`src/rtl/rs_dsp_div.sv`:
```
// rs_dsp_div: sequential radix-2 restoring divider, Z_WIDTH dividend by B_WIDTH divisor.
// Produces an A_WIDTH quotient (truncated toward zero) and a B_WIDTH+1 remainder carrying the dividend sign.
module rs_dsp_div #(
    parameter int unsigned A_WIDTH = 20,
    parameter int unsigned B_WIDTH = 18
) (
    input  logic                         clk,
    input  logic                         reset,
    input  logic                         in_valid,
    output logic                         in_ready,
    input  logic [A_WIDTH+B_WIDTH-1:0]   z,
    input  logic [B_WIDTH-1:0]           b,
    input  logic                         unsigned_a,
    input  logic                         unsigned_b,
    output logic                         out_valid,
    input  logic                         out_ready,
    output logic [A_WIDTH-1:0]           q,
    output logic [B_WIDTH:0]             r,
    output logic                         div_by_zero,
    output logic                         overflow
);

    localparam int unsigned Z_WIDTH = A_WIDTH + B_WIDTH;
    localparam int unsigned R_WIDTH = B_WIDTH + 1;
    localparam int unsigned C_WIDTH = $clog2(A_WIDTH + 1);

    // Signed quotient limits: most negative pattern doubles as the largest legal negative magnitude
    localparam logic [A_WIDTH-1:0] Q_MIN_NEG = {1'b1, {(A_WIDTH-1){1'b0}}};
    localparam logic [A_WIDTH-1:0] Q_MAX_POS = {1'b0, {(A_WIDTH-1){1'b1}}};

    typedef enum logic [1:0] {
        S_IDLE = 2'd0,
        S_CALC = 2'd1,
        S_FIX  = 2'd2,
        S_DONE = 2'd3
    } state_t;

    state_t               r_state;
    state_t               w_next;

    logic                 r_in_ready;
    logic                 r_out_valid;
    logic [A_WIDTH-1:0]   r_q;
    logic [R_WIDTH-1:0]   r_r;
    logic                 r_dz_out;
    logic                 r_ovf_out;

    logic [A_WIDTH-1:0]   r_zlo;      // low dividend bits shift out MSB first, quotient bits shift in
    logic [B_WIDTH-1:0]   r_pr;       // partial remainder, always < |b| for a legal division
    logic [B_WIDTH-1:0]   r_bmag;
    logic [C_WIDTH-1:0]   r_cnt;
    logic                 r_z_neg;
    logic                 r_b_neg;
    logic                 r_q_signed;
    logic                 r_dz;
    logic                 r_ovf_pre;

    logic                 w_accept;
    logic                 w_z_neg;
    logic                 w_b_neg;
    logic [Z_WIDTH-1:0]   w_z_mag;
    logic [B_WIDTH-1:0]   w_b_mag;
    logic                 w_b_zero;
    logic                 w_ovf_pre;
    logic [R_WIDTH-1:0]   w_shift;
    logic                 w_ge;
    logic [B_WIDTH-1:0]   w_sub;
    logic                 w_q_neg;
    logic                 w_ovf_rng;

    assign in_ready    = r_in_ready;
    assign out_valid   = r_out_valid;
    assign q           = r_q;
    assign r           = r_r;
    assign div_by_zero = r_dz_out;
    assign overflow    = r_ovf_out;

    // Operand conditioning at accept: magnitudes, signs and early exception checks
    assign w_accept  = in_valid && r_in_ready;
    assign w_z_neg   = !unsigned_a && z[Z_WIDTH-1];
    assign w_b_neg   = !unsigned_b && b[B_WIDTH-1];
    assign w_z_mag   = w_z_neg ? (~z + Z_WIDTH'(1)) : z;
    assign w_b_mag   = w_b_neg ? (~b + B_WIDTH'(1)) : b;
    assign w_b_zero  = (w_b_mag == '0);
    assign w_ovf_pre = !w_b_zero && (w_z_mag[Z_WIDTH-1:A_WIDTH] >= w_b_mag);

    // One restoring step: shift next dividend bit in, subtract |b| when it fits
    assign w_shift = {r_pr, r_zlo[A_WIDTH-1]};
    assign w_ge    = (w_shift >= {1'b0, r_bmag});
    assign w_sub   = w_shift[B_WIDTH-1:0] - r_bmag;

    // Result sign and signed-range check on the unsigned quotient magnitude
    assign w_q_neg   = r_z_neg ^ r_b_neg;
    assign w_ovf_rng = r_q_signed && (w_q_neg ? (r_zlo > Q_MIN_NEG) : r_zlo[A_WIDTH-1]);

    // State register
    always_ff @(posedge clk or posedge reset) begin
        if (reset) begin
            r_state <= S_IDLE;
        end else begin
            r_state <= w_next;
        end
    end

    // Next-state logic
    always_comb begin
        w_next = r_state;
        case (r_state)
            S_IDLE: if (w_accept) w_next = S_CALC;
            S_CALC: if (r_cnt == C_WIDTH'(A_WIDTH - 1)) w_next = S_FIX;
            S_FIX:  w_next = S_DONE;
            S_DONE: if (out_ready) w_next = S_IDLE;
            default: w_next = S_IDLE;
        endcase
    end

    // Registered handshake outputs follow the state being entered
    always_ff @(posedge clk or posedge reset) begin
        if (reset) begin
            r_in_ready  <= 1'b0;
            r_out_valid <= 1'b0;
        end else begin
            r_in_ready  <= (w_next == S_IDLE);
            r_out_valid <= (w_next == S_DONE);
        end
    end

    // Datapath: load at accept, iterate in CALC, sign-fix and register results in FIX
    always_ff @(posedge clk or posedge reset) begin
        if (reset) begin
            r_zlo      <= '0;
            r_pr       <= '0;
            r_bmag     <= '0;
            r_cnt      <= '0;
            r_z_neg    <= 1'b0;
            r_b_neg    <= 1'b0;
            r_q_signed <= 1'b0;
            r_dz       <= 1'b0;
            r_ovf_pre  <= 1'b0;
            r_q        <= '0;
            r_r        <= '0;
            r_dz_out   <= 1'b0;
            r_ovf_out  <= 1'b0;
        end else if (w_accept) begin
            r_zlo      <= w_z_mag[A_WIDTH-1:0];
            r_pr       <= w_z_mag[Z_WIDTH-1:A_WIDTH];
            r_bmag     <= w_b_mag;
            r_cnt      <= '0;
            r_z_neg    <= w_z_neg;
            r_b_neg    <= w_b_neg;
            r_q_signed <= !unsigned_a || !unsigned_b;
            r_dz       <= w_b_zero;
            r_ovf_pre  <= w_ovf_pre;
        end else if (r_state == S_CALC) begin
            r_zlo <= {r_zlo[A_WIDTH-2:0], w_ge};
            r_pr  <= w_ge ? w_sub : w_shift[B_WIDTH-1:0];
            r_cnt <= r_cnt + C_WIDTH'(1);
        end else if (r_state == S_FIX) begin
            if (r_dz) begin
                r_q       <= '1;
                r_r       <= '0;
                r_dz_out  <= 1'b1;
                r_ovf_out <= 1'b0;
            end else if (r_ovf_pre || w_ovf_rng) begin
                r_q       <= !r_q_signed ? '1 : (w_q_neg ? Q_MIN_NEG : Q_MAX_POS);
                r_r       <= '0;
                r_dz_out  <= 1'b0;
                r_ovf_out <= 1'b1;
            end else begin
                r_q       <= w_q_neg ? (~r_zlo + A_WIDTH'(1)) : r_zlo;
                r_r       <= r_z_neg ? (~{1'b0, r_pr} + R_WIDTH'(1)) : {1'b0, r_pr};
                r_dz_out  <= 1'b0;
                r_ovf_out <= 1'b0;
            end
        end
    end

endmodule
```
`config.mk`:
```
export PLATFORM = ihp-sg13g2
export DESIGN_NAME = rs_dsp_div
export DESIGN_NICKNAME = d
export VERILOG_FILES = /design/src/rtl/rs_dsp_div.sv
export SDC_FILE = /design/constraint.sdc
export NUM_CORES = 1
export LEC_CHECK = 0
export ABC_AREA = 1
export BUFFER_PORTS_ARGS = -buffer_cell sg13g2_buf_2
export CORE_MARGIN = 24
export CORE_UTILIZATION = 65
export CTS_BUF_LIST = sg13g2_buf_8
export DETAILED_ROUTE_END_ITERATION = 7
export HOLD_SLACK_MARGIN = 0.08
export PLACE_DENSITY_LB_ADDON = 0.15
export SLEW_MARGIN = 10
export SYNTH_ARGS = -nofsm -noshare
export SYNTH_HDL_FRONTEND = slang
export SYNTH_SLANG_ARGS = --single-unit
```
`constraint.sdc`:
```
create_clock -name clk -period 6.9 [get_ports clk]
set_clock_uncertainty 0.1 [all_clocks]
set_input_delay 1.035 -clock clk [delete_from_list [all_inputs] [get_ports clk]]
set_output_delay 1.035 -clock clk [all_outputs]
set_load 0.02 [all_outputs]
```
==> flow_metrics.tcl, run 1 <==
set metrics [dict create \
    grt_overflow_total 0 \
    postCtsSetupBuffers 0 \
    drive_gt1_share_pct 13.46 \
    max_stage_delay_ps 270 \
    dpl_worst_slack_ps 3289 \
    cts_max_path_buffers 2 \
    path_clk_slew_ps 30 \
    nNetsFinal 1274 \
    crit_chain "buf_2, nor2_2, nand3_1, nor3_2, nand4_1, nor3_2, nand2_2, nor2_2, nand3_1, nor2_2, nand3b_1, or2_1, nand2b_2, nand2_2, xnor2_1, nand2_1, a21oi_2, nand2_2, nand2_2, nand2_2, nand2_2, nand2_2" \
    static-leakage-power_nw 395.8 \
    unique_cell_type_count_in_the_yosys_netlist 29 \
    detailedRoute.firstPassIterationCount 4 \
    ys_seq_area_share_pct 39.29 \
    status "finished, violations left" \
    vias_in_the_first_global_route 7332 \
    layout_commonest_cell "sg13g2_nand2_1" \
    maxSlewHeadroom_pct 75.36 \
    area.growth.synth_to_final_pct 10.04 \
    stdcell_area_um2 15230 \
    yosys-top-cells-area "sg13g2_dfrbpq_1 (39%), sg13g2_nand2_1 (10%), sg13g2_xnor2_1 (6.7%), sg13g2_o21ai_1 (6.3%), sg13g2_inv_1 (5.3%)" \
    setup_tns_ps 0 \
    initial_core_util_pct 67.83 \
    drv_fanout 1 \
    final_antenna_net_count 0 \
    grt_start_max_net_pins 17 \
    clk-insertion-delay-late_ps 230 \
    fmax_mhz 289.2 \
    taps 0 \
    holdBufCountCts 0 \
    synth_area_um2 13840 \
    critical_path_class "input port to flip-flop" \
    die_height_um 193.9 \
    finalHoldViolations 0 \
    gr-usage-all-layers_pct 9.959 \
    tritoncts_num_sinks 111 \
    layout_setup_ws_ps 3442 \
    ctsResizeCount 0 \
    hold_depth 2 \
    worst-r2r-cell-count 26 \
    clock_root_buffer "sg13g2_buf_8" \
    numPlacedInstances 1193 \
    setup_viol_count_final 0 \
    netlist.area_leader.share_pct 39.29 \
    vias_per_cell 5.889 \
    violations "max-fanout violations" \
    wl_mm 27.48 \
    tritoncts "built" \
    type_of_element_launching_the_critical_path "input port" \
    drt_iter0_drc 448 \
    syn-instance-count 1070 \
    routed_length_per_instance_um 22.69 \
    cp_max_fo 5 \
    htree_levels 4 \
    total_of_flip_flops_plus_latches_after_synthesis 111 \
    placed_cell_area_um2 14830 \
    floorplan.die.width_um 193.9 \
    crit_family "simple AND/OR/NAND/NOR gates" \
    period_minus_slack_ps 3458 \
    min-delay-path-class "flip-flop to flip-flop" \
    reg2reg_setup_slack_ps 4040 \
    max-cap-violations 0 \
    worst_slew_pin_slew_ps 617.9 \
    rsz0062_at_grt "false" \
    detail_route.wirelength.metal2_mm 13.01 \
    placement.io_buffers 104 \
    timing.rr.end "r_pr[15]" \
    synth-warning-count 1 \
    design.core.area_um2 20410 \
    synth_fp_nets 1132 \
    route.metal4.wl_um 646 \
    route.vias.total 7132 \
    synth_largest_area_cell "sg13g2_dfrbpq_1" \
    slew_violations 0 \
    final_cell_count_no_fill 1211 \
    wire_length_of_the_first_global_routing_pass_mm 43.91 \
    timing.critical_path.required_ps 6920 \
    gp_congestion 0.5277 \
    finalCritPeriodShare_pct 50.11 \
    synth.avg_cell_area_um2 12.94 \
    worst-endpoint-arrival_ps 3470 \
    top_level_ports 105 \
    critical_path.slowest_cell "sg13g2_nand4_1" \
    endpoint_kind "flip-flop" \
    antenna_cells 0 \
    cts-buffers-inserted 17 \
    core.rowCount 37 \
    whs_endpoint "r[15]" \
    wl_metal3_mm 13.82 \
    drt_drc_violations_left 0 \
    postSynth.topFlopCell "sg13g2_dfrbpq_1" \
    dieArea_um2 37610 \
    antenna_found_initial 0 \
    worstHoldStart "r[15]" \
    critical_path.reg2reg.startpoint "r_zlo[19]" \
    critPathMostFrequentCell "sg13g2_nand2_2" \
    fillCellCount 1012 \
    vdd_drop_max_mv 4.499 \
    worstPathBufferInverterCount 1 \
    layout_common_cells "sg13g2_nand2_1 (199), sg13g2_inv_1 (137), sg13g2_dfrbpq_1 (111), sg13g2_buf_2 (104), sg13g2_o21ai_1 (96)" \
    detailedPlacementHpwl_mm 22.54 \
    power_per_cell_area_nw_per_um2 199.4 \
]
## cell type report
| class | count | area, µm² | share of cell area (%) |
|---|---|---|---|
| Multi-Input combinational cell | 769 | 7174 | 47.10 |
| Timing Repair Buffer | 176 | 1466 | 9.625 |
| Clock inverter | 1 | 5.443 | 0.03574 |
| Clock buffer | 17 | 401.0 | 2.633 |
| Inverter | 137 | 747.5 | 4.908 |
| Sequential cell | 111 | 5438 | 35.70 |
## kinds of logic (layout without fill, tap and decap cells)
kind of cell           after synthesis  after routing  share of synthesized area, %
AND/OR/NAND/NOR                    454            454                         27.06
XOR/XNOR                            74             74                         7.761
buffers and inverters              190            331                         8.889
AO/OA/AOI/OAI                      241            241                         17.00
flip-flops                         111            111                         39.29
## sequential cells by signal, summed over array words and instances, names as in the netlist, 2 cells and up
signal,flops
r_zlo,20
r_state,2
r,19
r_bmag,18
q,20
r_pr,18
r_cnt,5
## per-layer routing
metal,track usage (%),part of all wire [%],vias up
Metal1,-,-,3843
Metal2,22.26,47,3153
Metal3,17.97,50,136
Metal4,0,2.4,0
Metal5,0,0,-
## how the worst max path moves through the flow
stage | startpoint | end | slack (ps) | cells after the start
after floorplan | reset | div_by_zero | 3650 | 1
after global placement | z[1] | r_ovf_pre | 3380 | 20
after detailed placement | z[1] | r_ovf_pre | 3290 | 22
after CTS | z[1] | r_ovf_pre | 3500 | 22
after global routing | z[1] | r_ovf_pre | 3200 | 22
final | z[1] | r_ovf_pre | 3440 | 22
## cell usage after synthesis, types with 7 or more instances
cell	count
sg13g2_nand2_1	199
sg13g2_inv_1	136
sg13g2_nand3_1	67
sg13g2_dfrbpq_1	111
sg13g2_xor2_1	10
sg13g2_buf_1	40
sg13g2_a21o_1	14
sg13g2_nor2b_1	7
sg13g2_o21ai_1	96
sg13g2_nand2b_1	20
sg13g2_nor2_2	14
sg13g2_nand3b_1	11
sg13g2_xnor2_1	64
sg13g2_nand2_2	16
sg13g2_nor2_1	94
sg13g2_a21oi_1	68
sg13g2_a22oi_1	62
## power breakdown
group / total [mW] / switching [mW] / internal (mW)
Combinational: 1.24 / 0.732 / 0.507
Clock: 0.333 / 0.153 / 0.180
Sequential: 1.47 / 0.192 / 1.27
## worst register-to-register path: cells and delay by family (launching register included)
kind	cells	stage delay, ps
simple gates	19	1580
flops	1	250
buf+inv	4	580
compound gates	3	230
## metrics by stage
stage          utilization (%)  power (mW)  hold slack, ps
2_1_floorplan                -       2.360           162.4
3_5_place_dp             72.64       2.695           182.5
6_report                 74.64       3.038           188.2
3_3_place_gp             72.64       2.658           174.8
4_1_cts                  74.64       3.035           192.6
5_1_grt                  74.64       3.262           207.2
Power figures use the tool's default switching activity.
==> inputs of run 2 (changes only) <==
CORE_UTILIZATION = 60   (was 65)
clock period = 3.25 ns   (was 6.9 ns; I/O delays follow)
==> run 2 against run 1 <==
The flow still finishes with violations (max-fanout violations). Sequential cell count is the same. Via count shrank 1.9%. Sequential power rose by 110%. Setup slack worse by 3000 ps. Worst hold slack about the same. Combinational power rose by 110%. First-iteration DRC count fell by 23%. Critical path depth down 2. Sequential share of layout area is essentially flat. Routed wire length shrank 0.31%. Critical path type unchanged. Critical endpoint unchanged. Largest cell class unchanged.
==> flow_metrics.tcl, run 2 (synthesis gave the netlist of run 1 again) <==
set metrics [dict create \
    status "finished, violations left" \
    violations "max-fanout violations" \
    drt_drc_violations_left 0 \
    drt_iter0_drc 346 \
    nNetsFinal 1274 \
    top_level_ports 105 \
    fin_total_pwr_mw 6.412 \
    reg2reg_setup_slack_ps 420 \
    static-leakage-power_nw 512.7 \
    tritoncts_num_sinks 111 \
    path_clk_slew_ps 30 \
    gr-usage-all-layers_pct 9.359 \
    dieArea_um2 39960 \
    die_height_um 199.9 \
    fmax_mhz 351.3 \
    drive_gt1_share_pct 13.63 \
    clk-insertion-delay-late_ps 240 \
    cp_max_fo 5 \
    drv_fanout 1 \
    worst_slew_pin_slew_ps 374.5 \
    finalHoldViolations 0 \
    timing.critical_path.required_ps 3270 \
    cts_max_path_buffers 2 \
    wl_mm 27.39 \
    max-cap-violations 0 \
    placement.io_buffers 104 \
    min-delay-path-class "flip-flop to flip-flop" \
    critical_path_class "input port to flip-flop" \
    setup_viol_count_final 0 \
    period_minus_slack_ps 2847 \
    initial_core_util_pct 61.90 \
    power_per_cell_area_nw_per_um2 420.9 \
    postCtsSetupBuffers 0 \
    vias_per_cell 5.775 \
    worstHoldStart "r[8]" \
    detailedRoute.firstPassIterationCount 4 \
    routed_length_per_instance_um 22.62 \
    detailedPlacementHpwl_mm 22.61 \
    cts-buffers-inserted 17 \
    worst-r2r-cell-count 25 \
    whs_endpoint "r[8]" \
    slew_violations 0 \
    htree_levels 4 \
    antenna_cells 0 \
    critical_path.startpoint "z[1]" \
    final_antenna_net_count 0 \
    rsz0062_at_grt "false" \
    core.rowCount 39 \
    grt_overflow_total 0 \
    gp_congestion 0.5203 \
    vdd_drop_max_mv 8.702 \
    taps 0 \
    holdBufCountCts 0 \
    clock_root_buffer "sg13g2_buf_8" \
    tritoncts "built" \
    endpoint_kind "flip-flop" \
    critical_path.reg2reg.startpoint "r_zlo[0]" \
    setup_tns_ps 0 \
    worst-endpoint-arrival_ps 2870 \
    timing.rr.end "q[8]" \
    maxSlewHeadroom_pct 85.06 \
    grt_start_max_net_pins 17 \
    area.growth.synth_to_final_pct 10.07 \
    type_of_element_launching_the_critical_path "input port" \
    wire_length_of_the_first_global_routing_pass_mm 43.61 \
    hold_depth 2 \
    ctsResizeCount 0 \
    worst_hold_slack_ps 188.5 \
    antenna_found_initial 0 \
    design.core.area_um2 22360 \
    route.vias.total 6993 \
    layout_common_cells "sg13g2_nand2_1 (199), sg13g2_inv_1 (137), sg13g2_dfrbpq_1 (111), sg13g2_buf_2 (106), sg13g2_o21ai_1 (96)" \
    finalCritPeriodShare_pct 87.59 \
    layout_commonest_cell "sg13g2_nand2_1" \
    floorplan.die.width_um 199.9 \
    vias_in_the_first_global_route 7241 \
]
-- run 2: cell count changes in the layout (fill, tap and decap cells not counted) --
cell / before / now
sg13g2_buf_2: 104 / 106
sg13g2_buf_1: 72 / 70
-- run 2: report_power, final --
group,total (mW),internal (mW),switching [mW]
sequential,3.10,2.70,0.398
clock,0.692,0.382,0.309
combinational,2.62,1.08,1.54
total,6.41,4.17,2.25
-- run 2: worst max-delay path by stage --
stage | to | cells past startpoint
floorplan | div_by_zero | 1
global placement | r_ovf_pre | 20
detailed placement | r_ovf_pre | 22
CTS | r_ovf_pre | 20
global route | q[5] | 25
finish | r_ovf_pre | 20
-- run 2: critical path, cell delays in order --
cell and delay [ps]:
sg13g2_buf_2 70, sg13g2_nor2_2 90, sg13g2_nand3_1 220, sg13g2_nor3_2 160, sg13g2_nand4_1 280, sg13g2_nor3_2 190, sg13g2_nand2_2 100, sg13g2_nor2_2 70
sg13g2_nand3_1 130, sg13g2_nor2_2 130, sg13g2_nand3b_1 120, sg13g2_or2_1 130, sg13g2_nand2b_2 110, sg13g2_nand2b_2 120, sg13g2_o21ai_1 90, sg13g2_and2_1 140
sg13g2_o21ai_1 80, sg13g2_nor2_2 70, sg13g2_nand2_2 60, sg13g2_nand2_2 30
-- run 2: metal layers --
| layer | vias up | GRT usage [%] | wire (µm) |
|---|---|---|---|
| Metal5 | - | 0 | 0 |
| Metal1 | 3837 | - | - |
| Metal2 | 3048 | 20.79 | 13030 |
| Metal4 | 0 | 0.01115 | 613 |
| Metal3 | 108 | 16.98 | 13750 |
-- run 2: cell type report --
cell class	count	area, µm²
Inverter	137	747.5
Clock inverter	1	5.443
Fill cell	1197	7125
Timing Repair Buffer	176	1470
Multi-Input combinational cell	769	7174
Sequential cell	111	5438
Clock buffer	17	401.0
-- run 2: metrics by stage --
stage / utilization [%] / setup WS, ps / area, µm² / instances
2_1_floorplan: - / 549.4 / 13840 / 1070
3_3_place_gp: 66.32 / 267.8 / 14830 / 1193
3_5_place_dp: 66.32 / 186.1 / 14830 / 1193
4_1_cts: 68.14 / 435.8 / 15240 / 1211
5_1_grt: 68.14 / 76.66 / 15240 / 1211
6_report: 68.14 / 403.2 / 15240 / 1211
==> inputs of run 3 (changes only) <==
RECOVER_POWER = 100   (was not set)
==> run 3 against run 2 <==
The flow still finishes with violations (max-fanout violations). Total power decreased by 0.90%. Worst hold slack worse by 1.8 ps. First-iteration DRC count grew 4.9%.
==> flow_metrics.tcl, run 3 (synthesis gave the netlist of run 1 again) <==
set metrics [dict create \
    comb_power_share_pct 40.4 \
    drt_drc_violations_left 0 \
    taps 0 \
    nNetsFinal 1274 \
    die_height_um 199.9 \
    type_of_element_launching_the_critical_path "input port" \
    grt_start_max_net_pins 17 \
    finalCritPeriodShare_pct 90.81 \
    route.vias.total 6971 \
    postCtsSetupBuffers 0 \
    worst-r2r-cell-count 25 \
    tritoncts "built" \
    max-cap-violations 0 \
    setup_viol_count_final 0 \
    maxSlewHeadroom_pct 85.15 \
    detailedPlacementHpwl_mm 22.61 \
    slew_violations 0 \
    path_clk_slew_ps 30 \
    timing.critical_path.required_ps 3270 \
    numPlacedInstances 1193 \
    antenna_cells 0 \
    min-delay-path-class "flip-flop to flip-flop" \
    layout_commonest_cell "sg13g2_nand2_1" \
    gr-usage-all-layers_pct 9.359 \
    initial_core_util_pct 61.90 \
    p_switching_mw 2.235 \
    gp_congestion 0.5203 \
    rsz0062_at_grt "false" \
    clock_root_buffer "sg13g2_buf_8" \
    top_level_ports 105 \
    final_cell_count_no_fill 1211 \
    placement.io_buffers 104 \
    status "finished, violations left" \
    cts-buffers-inserted 17 \
    htree_levels 4 \
    vdd_drop_max_mv 8.563 \
    sequentialPowerShare_pct 48.8 \
    design.core.area_um2 22360 \
    wl_mm 27.25 \
    power_per_cell_area_nw_per_um2 419.9 \
    ctsResizeCount 0 \
    p_clk_share_pct 10.8 \
    cts_max_path_buffers 2 \
    cp_max_fo 5 \
    clk-insertion-delay-late_ps 240 \
    holdBufCountCts 0 \
    fillCellCount 1226 \
    vias_per_cell 5.756 \
    violations "max-fanout violations" \
    critical_path_class "input port to flip-flop" \
    area.growth.synth_to_final_pct 9.346 \
    setup_tns_ps 0 \
    tritoncts_num_sinks 111 \
    wire_length_of_the_first_global_routing_pass_mm 43.61 \
    routed_length_per_instance_um 22.50 \
    drt_iter0_drc 363 \
    grt_overflow_total 0 \
    static-leakage-power_nw 511.7 \
    vias_in_the_first_global_route 7241 \
    layout_common_cells "sg13g2_nand2_1 (199), sg13g2_inv_1 (137), sg13g2_buf_1 (119), sg13g2_dfrbpq_1 (111), sg13g2_o21ai_1 (96)" \
    endpoint_kind "flip-flop" \
    worst_slew_pin_slew_ps 372.3 \
    drive_gt1_share_pct 9.414 \
    fmax_mhz 338.8 \
    antenna_found_initial 0 \
    floorplan.die.width_um 199.9 \
    finalHoldViolations 0 \
    dieArea_um2 39960 \
    switch_share_pct 35.17 \
    core.rowCount 39 \
    worst-endpoint-arrival_ps 2970 \
    final_antenna_net_count 0 \
    period_minus_slack_ps 2951 \
    drv_fanout 1 \
    detailedRoute.firstPassIterationCount 4 \
    hold_depth 2 \
    p_int_mw 4.119 \
]
-- run 3: area by class of cell --
class                      count  area (µm²)  share of cell area (%)
inverter                     137       747.5                   4.939
sequential                   111        5438                   35.93
timing repair buffer         176        1381                   9.123
clock inverter                 1       5.443                 0.03596
clock buffer                  17       401.0                   2.649
multi-input combinational    769        7163                   47.33
-- run 3: worst max-delay path, cell delays in order --
cell and delay, ps:
sg13g2_buf_1 80, sg13g2_nor2_2 90, sg13g2_nand3_1 200, sg13g2_nor3_1 240, sg13g2_nand4_1 320, sg13g2_nor3_2 200
sg13g2_nand2_2 100, sg13g2_nor2_2 70, sg13g2_nand3_1 130, sg13g2_nor2_2 130, sg13g2_nand3b_1 120, sg13g2_or2_1 130
sg13g2_nand2b_2 110, sg13g2_nand2b_2 120, sg13g2_o21ai_1 90, sg13g2_and2_1 140, sg13g2_o21ai_1 80, sg13g2_nor2_2 70
sg13g2_nand2_2 60, sg13g2_nand2_2 30
-- run 3: power groups by stage --
| stage | clock network, mW | logic [mW] | registers, mW |
|---|---|---|---|
| 5_1_grt | 0.748 | 2.90 | 3.17 |
| 6_report | 0.689 | 2.57 | 3.10 |
| 3_5_place_dp | 0 | 2.59 | 3.12 |
| 4_1_cts | 0.702 | 2.61 | 3.11 |
| 2_1_floorplan | 0 | 1.95 | 3.06 |
| 3_3_place_gp | 0 | 2.55 | 3.12 |
-- run 3: final timing paths --
check	startpoint	endpoint	slack, ps
max	z[1]	r_ovf_pre	300
min	r[16]	r[16]	190
max reg2reg	r_zlo[0]	q[8]	400
min reg2reg	r[16]	r[16]	190
max in group asynchronous	reset	q[17]	1670
min in group asynchronous	reset	r_b_neg	670
-- run 3: through the flow --
step                      utilization (%)  setup WS, ps  area [µm²]  hold WS [ps]  power, mW
after floorplan                         -         549.4       13840         162.4      5.009
after global placement              66.32         267.8       14830         175.2      5.668
after detailed placement            66.32         186.1       14830         183.8      5.716
after CTS                           68.14         435.8       15240         193.7      6.423
after global routing                67.69         54.01       15140         202.4      6.827
final                               67.69         298.7       15140         186.7      6.355
-- run 3: layer usage --
metal   up-vias  track usage (%)  wire [µm]
Metal3      113            16.98      13710
Metal1     3836                -          -
Metal4        0          0.01115        622
Metal5        -                0          0
Metal2     3022            20.79      12920
